===== config.mk =====
export PLATFORM = asap7
export DESIGN_NAME = i2s_receiver_flat
export DESIGN_NICKNAME = d
export VERILOG_FILES = /design/src/rtl/i2s_receiver_pkg.sv /design/src/rtl/i2s_receiver_if.sv /design/src/rtl/i2s_receiver_sync_edge.sv /design/src/rtl/i2s_receiver.sv /design/src/flat_wrapper.sv
export SDC_FILE = /design/constraint.sdc
export NUM_CORES = 1
export LEC_CHECK = 0
export ABC_CLOCK_PERIOD_IN_PS = 1070
export BUFFER_PORTS_ARGS = -buffer_cell BUFx2_ASAP7_75t_R
export CORE_MARGIN = 1
export CORE_UTILIZATION = 50
export CORNER = WC
export CTS_CLUSTER_SIZE = 20
export DETAILED_ROUTE_END_ITERATION = 6
export PLACE_DENSITY = 0.7
export REMOVE_ABC_BUFFERS = 1
export SYNTH_ARGS = -nofsm -noshare
export SYNTH_HDL_FRONTEND = slang
export SYNTH_SLANG_ARGS = --single-unit

===== constraint.sdc =====
# times in ps, capacitances in fF
create_clock -name clk -period 1070 [get_ports clk]
set_input_delay 267.5 -clock clk [delete_from_list [all_inputs] [get_ports clk]]
set_output_delay 267.5 -clock clk [all_outputs]
set_load 1 [all_outputs]

===== src/rtl/i2s_receiver_pkg.sv =====
// Shared types and helpers for the I2S receiver.
package i2s_receiver_pkg;

  typedef logic [5:0] bitcnt_t;

  typedef enum logic [1:0] {
    IDLE  = 2'd0,
    LEFT  = 2'd1,
    RIGHT = 2'd2
  } i2s_rx_state_t;

  localparam bitcnt_t BITCNT_MAX = 6'd63;

  // Bit counter increment that sticks at BITCNT_MAX.
  function automatic bitcnt_t bitcnt_inc(input bitcnt_t c);
    return (c == BITCNT_MAX) ? c : c + 6'd1;
  endfunction

endpackage


===== src/rtl/i2s_receiver_if.sv =====
// I2S serial lines in, parallel stereo words out.
//
// Handshake: there is no back-pressure. valid is a single-clk pulse that
// marks a new {left, right} word on data; data and bitnum hold until the
// next valid. err is a single-clk pulse and is never high together with valid.
interface i2s_receiver_if #(parameter int WIDTH = 24);
  import i2s_receiver_pkg::*;

  logic                 i2s_bck;
  logic                 i2s_lrck;
  logic                 i2s_data;
  logic [2*WIDTH-1:0]   data;
  logic                 valid;
  bitcnt_t              bitnum;
  logic                 lock;
  logic                 err;

  modport master (
    output i2s_bck, i2s_lrck, i2s_data,
    input  data, valid, bitnum, lock, err
  );

  modport slave (
    input  i2s_bck, i2s_lrck, i2s_data,
    output data, valid, bitnum, lock, err
  );

endinterface


===== src/rtl/i2s_receiver_sync_edge.sv =====
// Two-flop synchroniser with a third stage for edge detection and a
// registered output. EDGE = 0 gives the synchronised level, 1 a rising-edge
// pulse, 2 a falling-edge pulse. Every mode has the same latency, so a level
// instance and an edge instance stay cycle-aligned.
module i2s_receiver_sync_edge #(
  parameter int W    = 1,
  parameter int EDGE = 0
) (
  input  logic         clk,
  input  logic         rst,
  input  logic [W-1:0] d,
  output logic [W-1:0] q
);

  logic [W-1:0] s1, s2, s3;

  // Synchroniser chain plus registered level / edge output.
  always_ff @(posedge clk or posedge rst) begin
    if (rst) begin
      s1 <= '0;
      s2 <= '0;
      s3 <= '0;
      q  <= '0;
    end else begin
      s1 <= d;
      s2 <= s1;
      s3 <= s2;
      if (EDGE == 1)      q <= s2 & ~s3;
      else if (EDGE == 2) q <= ~s2 & s3;
      else                q <= s2;
    end
  end

endmodule


===== src/rtl/i2s_receiver.sv =====
// I2S deserialiser: oversamples bck/lrck/data, assembles left/right words,
// checks that both channels carry the same bit count and tracks lock.
module i2s_receiver
  import i2s_receiver_pkg::*;
#(
  parameter int WIDTH   = 24,
  parameter int TIMEOUT = 1024,
  parameter int LOCK_FR = 2
) (
  input  logic           clk,
  input  logic           reset,
  i2s_receiver_if.slave  bus,
  output i2s_rx_state_t  dbg_state
);

  localparam int TW = $clog2(TIMEOUT + 1);
  localparam int GW = $clog2(LOCK_FR + 1);
  localparam logic [TW-1:0] TMO_LIMIT = TW'(TIMEOUT);
  localparam logic [GW-1:0] GOOD_MAX  = GW'(LOCK_FR);

  logic          tick;
  logic [1:0]    lines;
  logic          lrck_s, data_s;

  i2s_receiver_sync_edge #(.W(1), .EDGE(1)) u_bck (
    .clk (clk), .rst (reset), .d (bus.i2s_bck), .q (tick)
  );

  i2s_receiver_sync_edge #(.W(2), .EDGE(0)) u_lines (
    .clk (clk), .rst (reset), .d ({bus.i2s_lrck, bus.i2s_data}), .q (lines)
  );

  assign lrck_s = lines[1];
  assign data_s = lines[0];

  i2s_rx_state_t       state, state_d;
  logic                lrck_prev;
  logic [WIDTH-1:0]    word, word_cap, word_l;
  bitcnt_t             cnt, cnt_inc, cnt_l;
  logic [GW-1:0]       good, good_inc;
  logic [TW-1:0]       tmo;
  logic [2*WIDTH-1:0]  data_q;
  bitcnt_t             bitnum_q;
  logic                valid_q, err_q, lock_q;
  logic                timeout, boundary;
  logic                latch_l, frame_ok, frame_bad;

  assign timeout  = (tmo == TMO_LIMIT);
  assign boundary = lrck_s ^ lrck_prev;
  assign cnt_inc  = bitcnt_inc(cnt);
  assign good_inc = (good == GOOD_MAX) ? good : good + 1'b1;

  // Current word with this tick's bit written in; bits past WIDTH fall off.
  always_comb begin
    word_cap = word;
    for (int i = 0; i < WIDTH; i++) begin
      if (int'(cnt) == WIDTH - 1 - i) word_cap[i] = data_s;
    end
  end

  // Channel FSM: next state plus the latch / frame-result strobes.
  always_comb begin
    state_d   = state;
    latch_l   = 1'b0;
    frame_ok  = 1'b0;
    frame_bad = 1'b0;
    if (timeout) begin
      state_d = IDLE;
    end else if (tick && boundary) begin
      case (state)
        IDLE:  if (!lrck_s) state_d = LEFT;
        LEFT:  if (lrck_s) begin
                 state_d = RIGHT;
                 latch_l = 1'b1;
               end
        RIGHT: if (!lrck_s) begin
                 state_d = LEFT;
                 if (cnt_inc == cnt_l) frame_ok  = 1'b1;
                 else                  frame_bad = 1'b1;
               end
        default: state_d = IDLE;
      endcase
    end
  end

  // FSM state register.
  always_ff @(posedge clk or posedge reset) begin
    if (reset) state <= IDLE;
    else       state <= state_d;
  end

  // Capture, counters, frame outputs, lock and timeout.
  always_ff @(posedge clk or posedge reset) begin
    if (reset) begin
      lrck_prev <= 1'b0;
      word      <= '0;
      cnt       <= '0;
      word_l    <= '0;
      cnt_l     <= '0;
      good      <= '0;
      tmo       <= '0;
      data_q    <= '0;
      bitnum_q  <= '0;
      valid_q   <= 1'b0;
      err_q     <= 1'b0;
      lock_q    <= 1'b0;
    end else begin
      valid_q <= 1'b0;
      err_q   <= 1'b0;
      if (timeout) begin
        // Stream stalled: drop lock and any partial word; data/bitnum hold.
        tmo    <= '0;
        good   <= '0;
        lock_q <= 1'b0;
        word   <= '0;
        cnt    <= '0;
      end else if (tick) begin
        tmo       <= '0;
        lrck_prev <= lrck_s;
        if (boundary) begin
          word <= '0;
          cnt  <= '0;
        end else begin
          word <= word_cap;
          cnt  <= cnt_inc;
        end
        if (latch_l) begin
          word_l <= word_cap;
          cnt_l  <= cnt_inc;
        end
        if (frame_bad) begin
          err_q  <= 1'b1;
          good   <= '0;
          lock_q <= 1'b0;
        end else if (frame_ok) begin
          data_q   <= {word_l, word_cap};
          bitnum_q <= cnt_inc;
          valid_q  <= 1'b1;
          good     <= good_inc;
          if (good_inc == GOOD_MAX) lock_q <= 1'b1;
        end
      end else begin
        tmo <= tmo + 1'b1;
      end
    end
  end

  assign bus.data   = data_q;
  assign bus.valid  = valid_q;
  assign bus.bitnum = bitnum_q;
  assign bus.lock   = lock_q;
  assign bus.err    = err_q;
  assign dbg_state  = state;

endmodule

===== src/flat_wrapper.sv =====
// flat-port wrapper written by rule: the top's interface ports become plain ports
module i2s_receiver_flat import i2s_receiver_pkg::*;
#(
  parameter int WIDTH   = 24,
  parameter int TIMEOUT = 1024,
  parameter int LOCK_FR = 2
)
  (clk, reset, dbg_state, bus_i2s_bck, bus_i2s_lrck, bus_i2s_data, bus_data, bus_valid, bus_bitnum, bus_lock, bus_err);
  i2s_receiver_if #(.WIDTH(WIDTH)) bus_i ();
  input  logic clk;
  input  logic reset;
  output i2s_rx_state_t dbg_state;
  input wire logic [$bits(bus_i.i2s_bck)-1:0] bus_i2s_bck;
  input wire logic [$bits(bus_i.i2s_lrck)-1:0] bus_i2s_lrck;
  input wire logic [$bits(bus_i.i2s_data)-1:0] bus_i2s_data;
  output wire logic [$bits(bus_i.data)-1:0] bus_data;
  output wire logic [$bits(bus_i.valid)-1:0] bus_valid;
  output wire logic [$bits(bus_i.bitnum)-1:0] bus_bitnum;
  output wire logic [$bits(bus_i.lock)-1:0] bus_lock;
  output wire logic [$bits(bus_i.err)-1:0] bus_err;
  assign bus_i.i2s_bck = bus_i2s_bck;
  assign bus_i.i2s_lrck = bus_i2s_lrck;
  assign bus_i.i2s_data = bus_i2s_data;
  assign bus_data = bus_i.data;
  assign bus_valid = bus_i.valid;
  assign bus_bitnum = bus_i.bitnum;
  assign bus_lock = bus_i.lock;
  assign bus_err = bus_i.err;
  i2s_receiver #(.WIDTH(WIDTH), .TIMEOUT(TIMEOUT), .LOCK_FR(LOCK_FR)) u_core (.clk(clk), .reset(reset), .bus(bus_i), .dbg_state(dbg_state));
endmodule

==> summary.txt, run 1 <==
====================================================================================
Outcome                                                                 finished, final reports clean
Post-layout minimum cycle time                                                860 ps
Layout Nets                                                                      880
Cell area after synthesis                                                    104 um2
Clock buffers created by TritonCTS                                                17
Die Y                                                                        16.4 um
Number of pins with negative max-slew slack in the final report                    0
Remaining DRCs                                                                     0
Post-route clock period utilization                                            80.3%
Share of flip-flops with an asynchronous set or reset after synthesis           100%
Kind of critical path                                                   flop to flop
Proportion of synthesized chip area in sequential cells                        52.0%
Critical Path Fanout Max                                                          44
Routed WL                                                                    1800 um
Overflow left after global routing                                                 0
Deepest level of the CTS H-tree                                                    4
Clock network latency to the later pin of the worst-skew pair                 124 ps
First-pass GRT wire length                                                   2980 um
Yosys warning total                                                                1
Final sum of negative setup slack                                               0 ps
Required time at the worst-slack endpoint                                    1159 ps
Die outline width                                                            16.4 um
Area share of the leading cell type in the synthesized netlist                 52.0%
Launching element of the worst setup path                               u_core.cnt[0]
Quantity of hold-fixing buffers added after cts                                    0
Global placer's final weighted congestion                                      0.548
HPWL after DPL                                                               1180 um
Remaining antenna violation count after routing                                    0
Fraction of layout instances using a drive strength above 1                    20.9%
Peak clock frequency supported by timing                                    1160 MHz
Crit path arrival time                                                        948 ps
Most instantiated flip-flop cell in the synthesis netlist               DFFASRHQNx1_ASAP7_75t_R
Root Buffer                                                             BUFx4_ASAP7_75t_R
TritonCTS clock tree                                                            done
Per-instance average area after synthesis                                  0.145 um2
Number of stages on the worst hold path                                            1
Pin count of the biggest net entering global routing                              66
Detailed-route via count                                                       6,765
Iteration-0 DRC Markers                                                          225
R2r startpoint                                                          u_core.cnt[0]
Register-to-register setup slack                                              210 ps
Dominant cell type by area after synthesis                              DFFASRHQNx1_ASAP7_75t_R
Hold_sp                                                                 u_core.u_lines.s2[1]
Register clock-pin slew on the reported worst setup and hold paths             24 ps
Worst hold slack                                                             59.8 ps
Total I/O pin count                                                               64
Cell with the most instances after synthesis                            DFFASRHQNx1_ASAP7_75t_R
Total track usage                                                              8.47%
MaxCap Viol Count                                                                  0
Number of buffers inserted to repair setup after CTS                               0
Final total power                                                             376 uW
Maximum root-to-sink buffer count                                                  2
Die area                                                                     270 um2
Hold EP                                                                 u_core.u_lines.q[1]
Reg-to-Reg End                                                          u_core.bus.data[0]
Routed length per instance                                                   1.81 um
Number of setup violations in the final report                                     0
Count of antenna diodes in the layout                                              0
Startpoint kind of the worst setup timing path                                  flop
CORE AREA                                                                    206 um2
Final standard cell utilization of the core                                    57.4%
Worst slew margin relative to its limit                                        16.3%
Max IR drop VDD                                                              1.10 mV
Resize count post-CTS                                                              0
Leakage component of the power                                               1.24 uW
Kind of end point of the critical path                                          flop
Number of storage elements in the synthesis netlist                              143
Total number of placement rows                                                    53
Setup repair after global routing missed its margin                            false
Number of global-route vias before repair                                      6,221
TritonCTS Sinks                                                                  143
Syn Inst Count                                                                   717
Transition time at the pin with the least slew margin                         268 ps
Effective utilization at floorplan                                             50.7%
Final count of hold timing violations                                              0
Detail-routed via count per cell                                                6.81
Detailed-routing iteration count for the pre-antenna-repair pass                   4
Number of buffers inserted by port buffering                                      63
Distinct cell type count of the synthesized netlist                               34
Worst clock skew                                                             8.70 ps
Relative area change from synthesis to final layout                            13.3%
Synth top area cells                                                    DFFASRHQNx1_ASAP7_75t_R 52%, AOI21x1_ASAP7_75t_R 6.2%, AND3x1_ASAP7_75t_R 5.1%, AO21x1_ASAP7_75t_R 5.1%, BUFx2_ASAP7_75t_R 4.5%
Worst hold-check path type                                              flop to flop
List of most frequent post-synthesis cells                              143 x DFFASRHQNx1_ASAP7_75t_R, 105 x INVx1_ASAP7_75t_R, 64 x BUFx2_ASAP7_75t_R
Worst Reg2Reg Path Length in Cells                                                 7
Cell area power density                                                  3190 nW/um2
====================================================================================
-- cell families (layout without fill, tap and decap cells) --
family	Yosys count	after routing	share of synthesized area, %
AOI/OAI and AO/OA	194	194	19.9
other	1	143	0.0420
DFF	143	143	52.0
xor gates and xnor gates	7	7	1.09
buffers and inverters	182	210	10.3
and+or+nand+nor	190	190	16.7
-- power by group --
group / total (uW) / switching (uW) / internal [uW]
Sequential: 143 / 17.3 / 125
Clock: 118 / 47.1 / 70.5
Combinational: 116 / 58.3 / 56.3
-- critical path: stages, from the launching register on --
cell	delay [ps]
DFFASRHQNx1_ASAP7_75t_R	160
NOR2x1_ASAP7_75t_R	109
AND5x1_ASAP7_75t_R	68
OR4x1_ASAP7_75t_R	63
AND4x1_ASAP7_75t_R	105
NAND2x2_ASAP7_75t_R	94
BUFx3_ASAP7_75t_R	121
OA21x2_ASAP7_75t_R	71
-- sequential cells by signal (all words and copies together) (netlist names), 2 cells and up --
| signal | cells |
|---|---|
| u_core.bus.data | 48 |
| u_core.word | 24 |
| u_core.word_l | 24 |
| u_core.tmo | 11 |
| u_core.bus.bitnum | 6 |
| u_core.cnt | 6 |
| u_core.cnt_l | 6 |
| u_core.dbg_state | 2 |
| u_core.good | 2 |
| u_core.u_lines.q | 2 |
| u_core.u_lines.s1 | 2 |
| u_core.u_lines.s2 | 2 |
-- layout make-up --
type | count | area [um2]
tap | 106 | 3.09
clock buffer | 24 | 4.55
timing repair buffer | 74 | 5.44
tie | 143 | 6.25
inverter | 105 | 4.64
multi-input combinational | 391 | 39.2
fill | 1112 | 87.6
clock inverter | 7 | 0.598
sequential | 143 | 54.2
-- metal layers --
| layer | routed length, um | track usage, % | vias to the layer above |
|---|---|---|---|
| M1 | - | - | 2534 |
| M2 | 686 | 19.9 | 3820 |
| M3 | 903 | 16.9 | 356 |
| M4 | 153 | 2.41 | 55 |
| M5 | 53 | 2.56 | 0 |
| M6 | 0 | 0 | 0 |
| M7 | 0 | 0 | - |
-- placed cells by master, fill, tap and decap left out, types with 29 or more instances in the layout --
cell	count
DFFASRHQNx1_ASAP7_75t_R	143
AOI21x1_ASAP7_75t_R	55
OA21x2_ASAP7_75t_R	37
AND3x1_ASAP7_75t_R	61
AO32x1_ASAP7_75t_R	29
TIEHIx1_ASAP7_75t_R	143
NOR2x1_ASAP7_75t_R	45
INVx1_ASAP7_75t_R	104
BUFx2_ASAP7_75t_R	72
AO21x1_ASAP7_75t_R	61
-- how the worst max path moves through the flow --
stage | slack (ps) | endpoint | cells past startpoint
final | 210 | u_core.bus.data[0] | 7
after detailed placement | 227 | u_core.bus.data[5] | 7
after global routing | 183 | u_core.bus.data[0] | 7
after floorplan | 120 | u_core.bus.bitnum[0] | 1
after CTS | 221 | u_core.bus.data[0] | 7
after global placement | 242 | u_core.bus.data[2] | 7
-- metrics by stage --
step	instance area (um2)	setup WS, ps	instances
after floorplan	104	120	782
after global placement	113	242	962
after detailed placement	113	227	962
after CTS	118	221	993
after global routing	118	183	993
final	118	210	993
Power figures use the tool's default switching activity.
==> run 2, diff against run 1 <==
--- a/config.mk
+++ b/config.mk
@@ -5,14 +5,14 @@
 export SDC_FILE = /design/constraint.sdc
 export NUM_CORES = 1
 export LEC_CHECK = 0
-export ABC_CLOCK_PERIOD_IN_PS = 1070
+export ABC_CLOCK_PERIOD_IN_PS = 760
 export BUFFER_PORTS_ARGS = -buffer_cell BUFx2_ASAP7_75t_R
 export CORE_MARGIN = 1
 export CORE_UTILIZATION = 50
 export CORNER = WC
 export CTS_CLUSTER_SIZE = 20
 export DETAILED_ROUTE_END_ITERATION = 6
-export PLACE_DENSITY = 0.7
+export PLACE_DENSITY = 0.73
 export REMOVE_ABC_BUFFERS = 1
 export SYNTH_ARGS = -nofsm -noshare
 export SYNTH_HDL_FRONTEND = slang
==> constraint.sdc (replaced) <==
# times in ps, capacitances in fF
create_clock -name clk -period 760 [get_ports clk]
set_input_delay 190 -clock clk [delete_from_list [all_inputs] [get_ports clk]]
set_output_delay 190 -clock clk [all_outputs]
set_load 1 [all_outputs]
==> run 2 against run 1 <==
  * First-iteration DRC count decreased by 1.8%
  * Sequential share of layout area fell by 0.22 points
  * Routed wire length fell by 0.17%
  * Total power increased by 41%
  * Clock skew is 0.74 ps lower
  * Fmax increased by 31%
  * Worst setup slack got worse by 110 ps
  * Sequential power grew 39%
  * Utilization rose by 0.28 points
  * Hold slack improved by 6.3 ps
  * Critical path type unchanged
==> summary.txt, run 2 (synthesis results as in run 1) <==
=================================================================================
Outcome                                                              finished, final reports clean   unchanged
Worst clock skew                                                          7.95 ps   was 8.70 ps
Number of filler instances in the final layout                              1,077   was 1,112
Final count of hold timing violations                                           0   unchanged
Cell area power density                                               4490 nW/um2   was 3190 nW/um2
Register-to-register setup slack                                           102 ps   was 210 ps
Routed wl M3                                                               924 um   was 903 um
CORE AREA                                                                 206 um2   unchanged
Final total power                                                          532 uW   was 376 uW
DRT M2 WL                                                                  659 um   was 686 um
Post-layout minimum cycle time                                             658 ps   was 860 ps
Commonest cells after routing, fill and taps aside                   143 x DFFASRHQNx1_ASAP7_75t_R, 143 x TIEHIx1_ASAP7_75t_R, 104 x INVx1_ASAP7_75t_R, 73 x BUFx2_ASAP7_75t_R   was 143 x DFFASRHQNx1_ASAP7_75t_R, 143 x TIEHIx1_ASAP7_75t_R, 104 x INVx1_ASAP7_75t_R, 72 x BUFx2_ASAP7_75t_R
Number of global-route vias before repair                                   6,213   was 6,221
Overflow left after global routing                                              0   unchanged
Amount of wire on M4 after detailed routing                                163 um   was 153 um
Remaining antenna violation count after routing                                 0   unchanged
Effective utilization at floorplan                                          50.7%   unchanged
Transition time at the pin with the least slew margin                      267 ps   was 268 ps
Peak clock frequency supported by timing                                 1520 MHz   was 1160 MHz
Kind of critical path                                                flop to flop   unchanged
Crit path depth                                                                 8   was 7
Total number of placement rows                                                 53   unchanged
Fraction of layout instances using a drive strength above 1                 21.3%   was 20.9%
Clock buffers created by TritonCTS                                             17   unchanged
Detailed-routing iteration count for the pre-antenna-repair pass                4   unchanged
Startpoint kind of the worst setup timing path                               flop   unchanged
Final worst-path setup slack                                               102 ps   was 210 ps
Setup repair after global routing missed its margin                         false   unchanged
Required time at the worst-slack endpoint                                  849 ps   was 1159 ps
Register clock-pin slew on the reported worst setup and hold paths          22 ps   was 24 ps
Worst Reg2Reg Path Length in Cells                                              8   was 7
Clock network latency to the later pin of the worst-skew pair              123 ps   was 124 ps
Worst hold-check path type                                           primary input to flop   was flop to flop
TritonCTS clock tree                                                         done   unchanged
Max IR drop VDD                                                           1.40 mV   was 1.10 mV
TritonCTS Sinks                                                               143   unchanged
Worst slew margin relative to its limit                                     16.6%   was 16.3%
HPWL after DPL                                                            1200 um   was 1180 um
Count of antenna diodes in the layout                                           0   unchanged
First-pass GRT wire length                                                2970 um   was 2980 um
Critical Path Fanout Max                                                       54   was 44
Resize count post-CTS                                                           0   unchanged
Worst setup slack after placement                                          128 ps   was 227 ps
Pin count of the biggest net entering global routing                           68   was 66
Relative area change from synthesis to final layout                         13.8%   was 13.3%
Number of setup violations in the final report                                  0   unchanged
Maximum root-to-sink buffer count                                               2   unchanged
Total track usage                                                           8.43%   was 8.47%
Post-route clock period utilization                                         86.6%   was 80.3%
Crit path arrival time                                                     748 ps   was 948 ps
Quantity of hold-fixing buffers added after cts                                 0   unchanged
Total I/O pin count                                                            64   unchanged
MaxCap Viol Count                                                               0   unchanged
Detailed-route via count                                                    6,767   was 6,765
CP max stage delay                                                         123 ps   was 160 ps
Kind of end point of the critical path                                       flop   unchanged
Number of stages on the worst hold path                                         1   unchanged
Routed length per instance                                                1.80 um   was 1.81 um
Remaining DRCs                                                                  0   unchanged
Cells traversed along the worst timing path                          BUFx2, OA31x2, AO31x2, XNOR2x2, AND4x1, BUFx3, AO21x1, OA21x2   was NOR2x1, AND5x1, OR4x1, AND4x1, NAND2x2, BUFx3, OA21x2
Deepest level of the CTS H-tree                                                 4   unchanged
Leakage component of the power                                            1.26 uW   was 1.24 uW
Layout Nets                                                                   884   was 880
Largest register FFs                                                           48   unchanged
Final standard cell utilization of the core                                 57.7%   was 57.4%
Number of pins with negative max-slew slack in the final report                 0   unchanged
Global placer's final weighted congestion                                   0.557   was 0.548
Die area                                                                  270 um2   unchanged
Cell type group with the largest total delay on the critical path    compound AO/OA/AOI/OAI gates   was simple AND/OR/NAND/NOR gates
Routed WL                                                                 1790 um   was 1800 um
Max stage delay cell, worst path                                     DFFASRHQNx1_ASAP7_75t_R   unchanged
Root Buffer                                                          BUFx4_ASAP7_75t_R   unchanged
Iteration-0 DRC Markers                                                       221   was 225
Buffers plus inverters on the worst setup path                                  2   was 1
Number of buffers inserted to repair setup after CTS                            0   unchanged
Number of buffers inserted by port buffering                                   63   unchanged
Die Y                                                                     16.4 um   unchanged
Die outline width                                                         16.4 um   unchanged
Detail-routed via count per cell                                             6.78   was 6.81
=================================================================================
==> run 2: cell count changes in the layout (fill, tap and decap cells not counted) <==
| cell | change |
|---|---|
| BUFx10_ASAP7_75t_R | +1 |
| BUFx2_ASAP7_75t_R | +1 |
| BUFx5_ASAP7_75t_R | +3 |
| BUFx6f_ASAP7_75t_R | +1 |
| BUFx8_ASAP7_75t_R | -1 |
| INVx3_ASAP7_75t_R | -1 |
| INVx4_ASAP7_75t_R | +3 |
| INVx5_ASAP7_75t_R | -1 |
| INVx6_ASAP7_75t_R | -1 |
==> run 2: final timing paths <==
path | startpoint | endpoint
min in group asynchronous | reset | u_core.u_lines.s1[0]
hold reg to reg | u_core.u_bck.s1 | u_core.u_bck.s2
setup / recovery | u_core.cnt[0] | u_core.bus.data[0]
max in group asynchronous | reset | u_core.bus.data[41]
setup reg to reg | u_core.cnt[0] | u_core.bus.data[0]
hold / removal | bus_i2s_lrck | u_core.u_lines.s1[1]
==> run 2: report_power, final <==
group          switching [uW]  total [uW]  internal [uW]
Combinational            83.3         165           80.5
Sequential               22.9         199            176
Clock                    67.1         168            101
Total                     173         532            357
==> run 2: through the flow <==
| step | hold WS (ps) | std cells | instance area (um2) | TNS (ps) |
|---|---|---|---|---|
| floorplan | 67.2 | 782 | 104 | -24074 |
| global placement | 67.5 | 966 | 113 | 0 |
| detailed placement | 68.3 | 966 | 113 | 0 |
| CTS | 62.6 | 998 | 119 | 0 |
| global route | 58.0 | 998 | 119 | 0 |
| finish | 66.1 | 998 | 119 | 0 |
==> run 2: per-layer routing <==
metal | GRT usage [%] | part of all wire (%) | vias up
M1 | - | - | 2542
M2 | 19.3 | 37 | 3779
M3 | 17.3 | 52 | 390
M4 | 2.27 | 9.1 | 56
M5 | 2.54 | 2.6 | 0
M6 | 0 | 0 | 0
M7 | 0 | 0 | -
==> run 2: area by class of cell <==
| type | count | area [um2] | area share (%) |
|---|---|---|---|
| Sequential cell | 143 | 54.2 | 45.7 |
| Multi-Input combinational cell | 391 | 39.2 | 33.1 |
| Tie cell | 143 | 6.25 | 5.28 |
| Timing Repair Buffer | 78 | 5.93 | 5.01 |
| Clock buffer | 25 | 4.65 | 3.92 |
| Inverter | 105 | 4.64 | 3.91 |
| Tap cell | 106 | 3.09 | 2.61 |
| Clock inverter | 7 | 0.569 | 0.480 |
==> run 2: worst register-to-register path, stage delays in order, from the launching register on <==
cell	delay (ps)
DFFASRHQNx1_ASAP7_75t_R	123
BUFx2_ASAP7_75t_R	68
OA31x2_ASAP7_75t_R	59
AO31x2_ASAP7_75t_R	39
XNOR2x2_ASAP7_75t_R	43
AND4x1_ASAP7_75t_R	64
BUFx3_ASAP7_75t_R	92
AO21x1_ASAP7_75t_R	106
OA21x2_ASAP7_75t_R	32
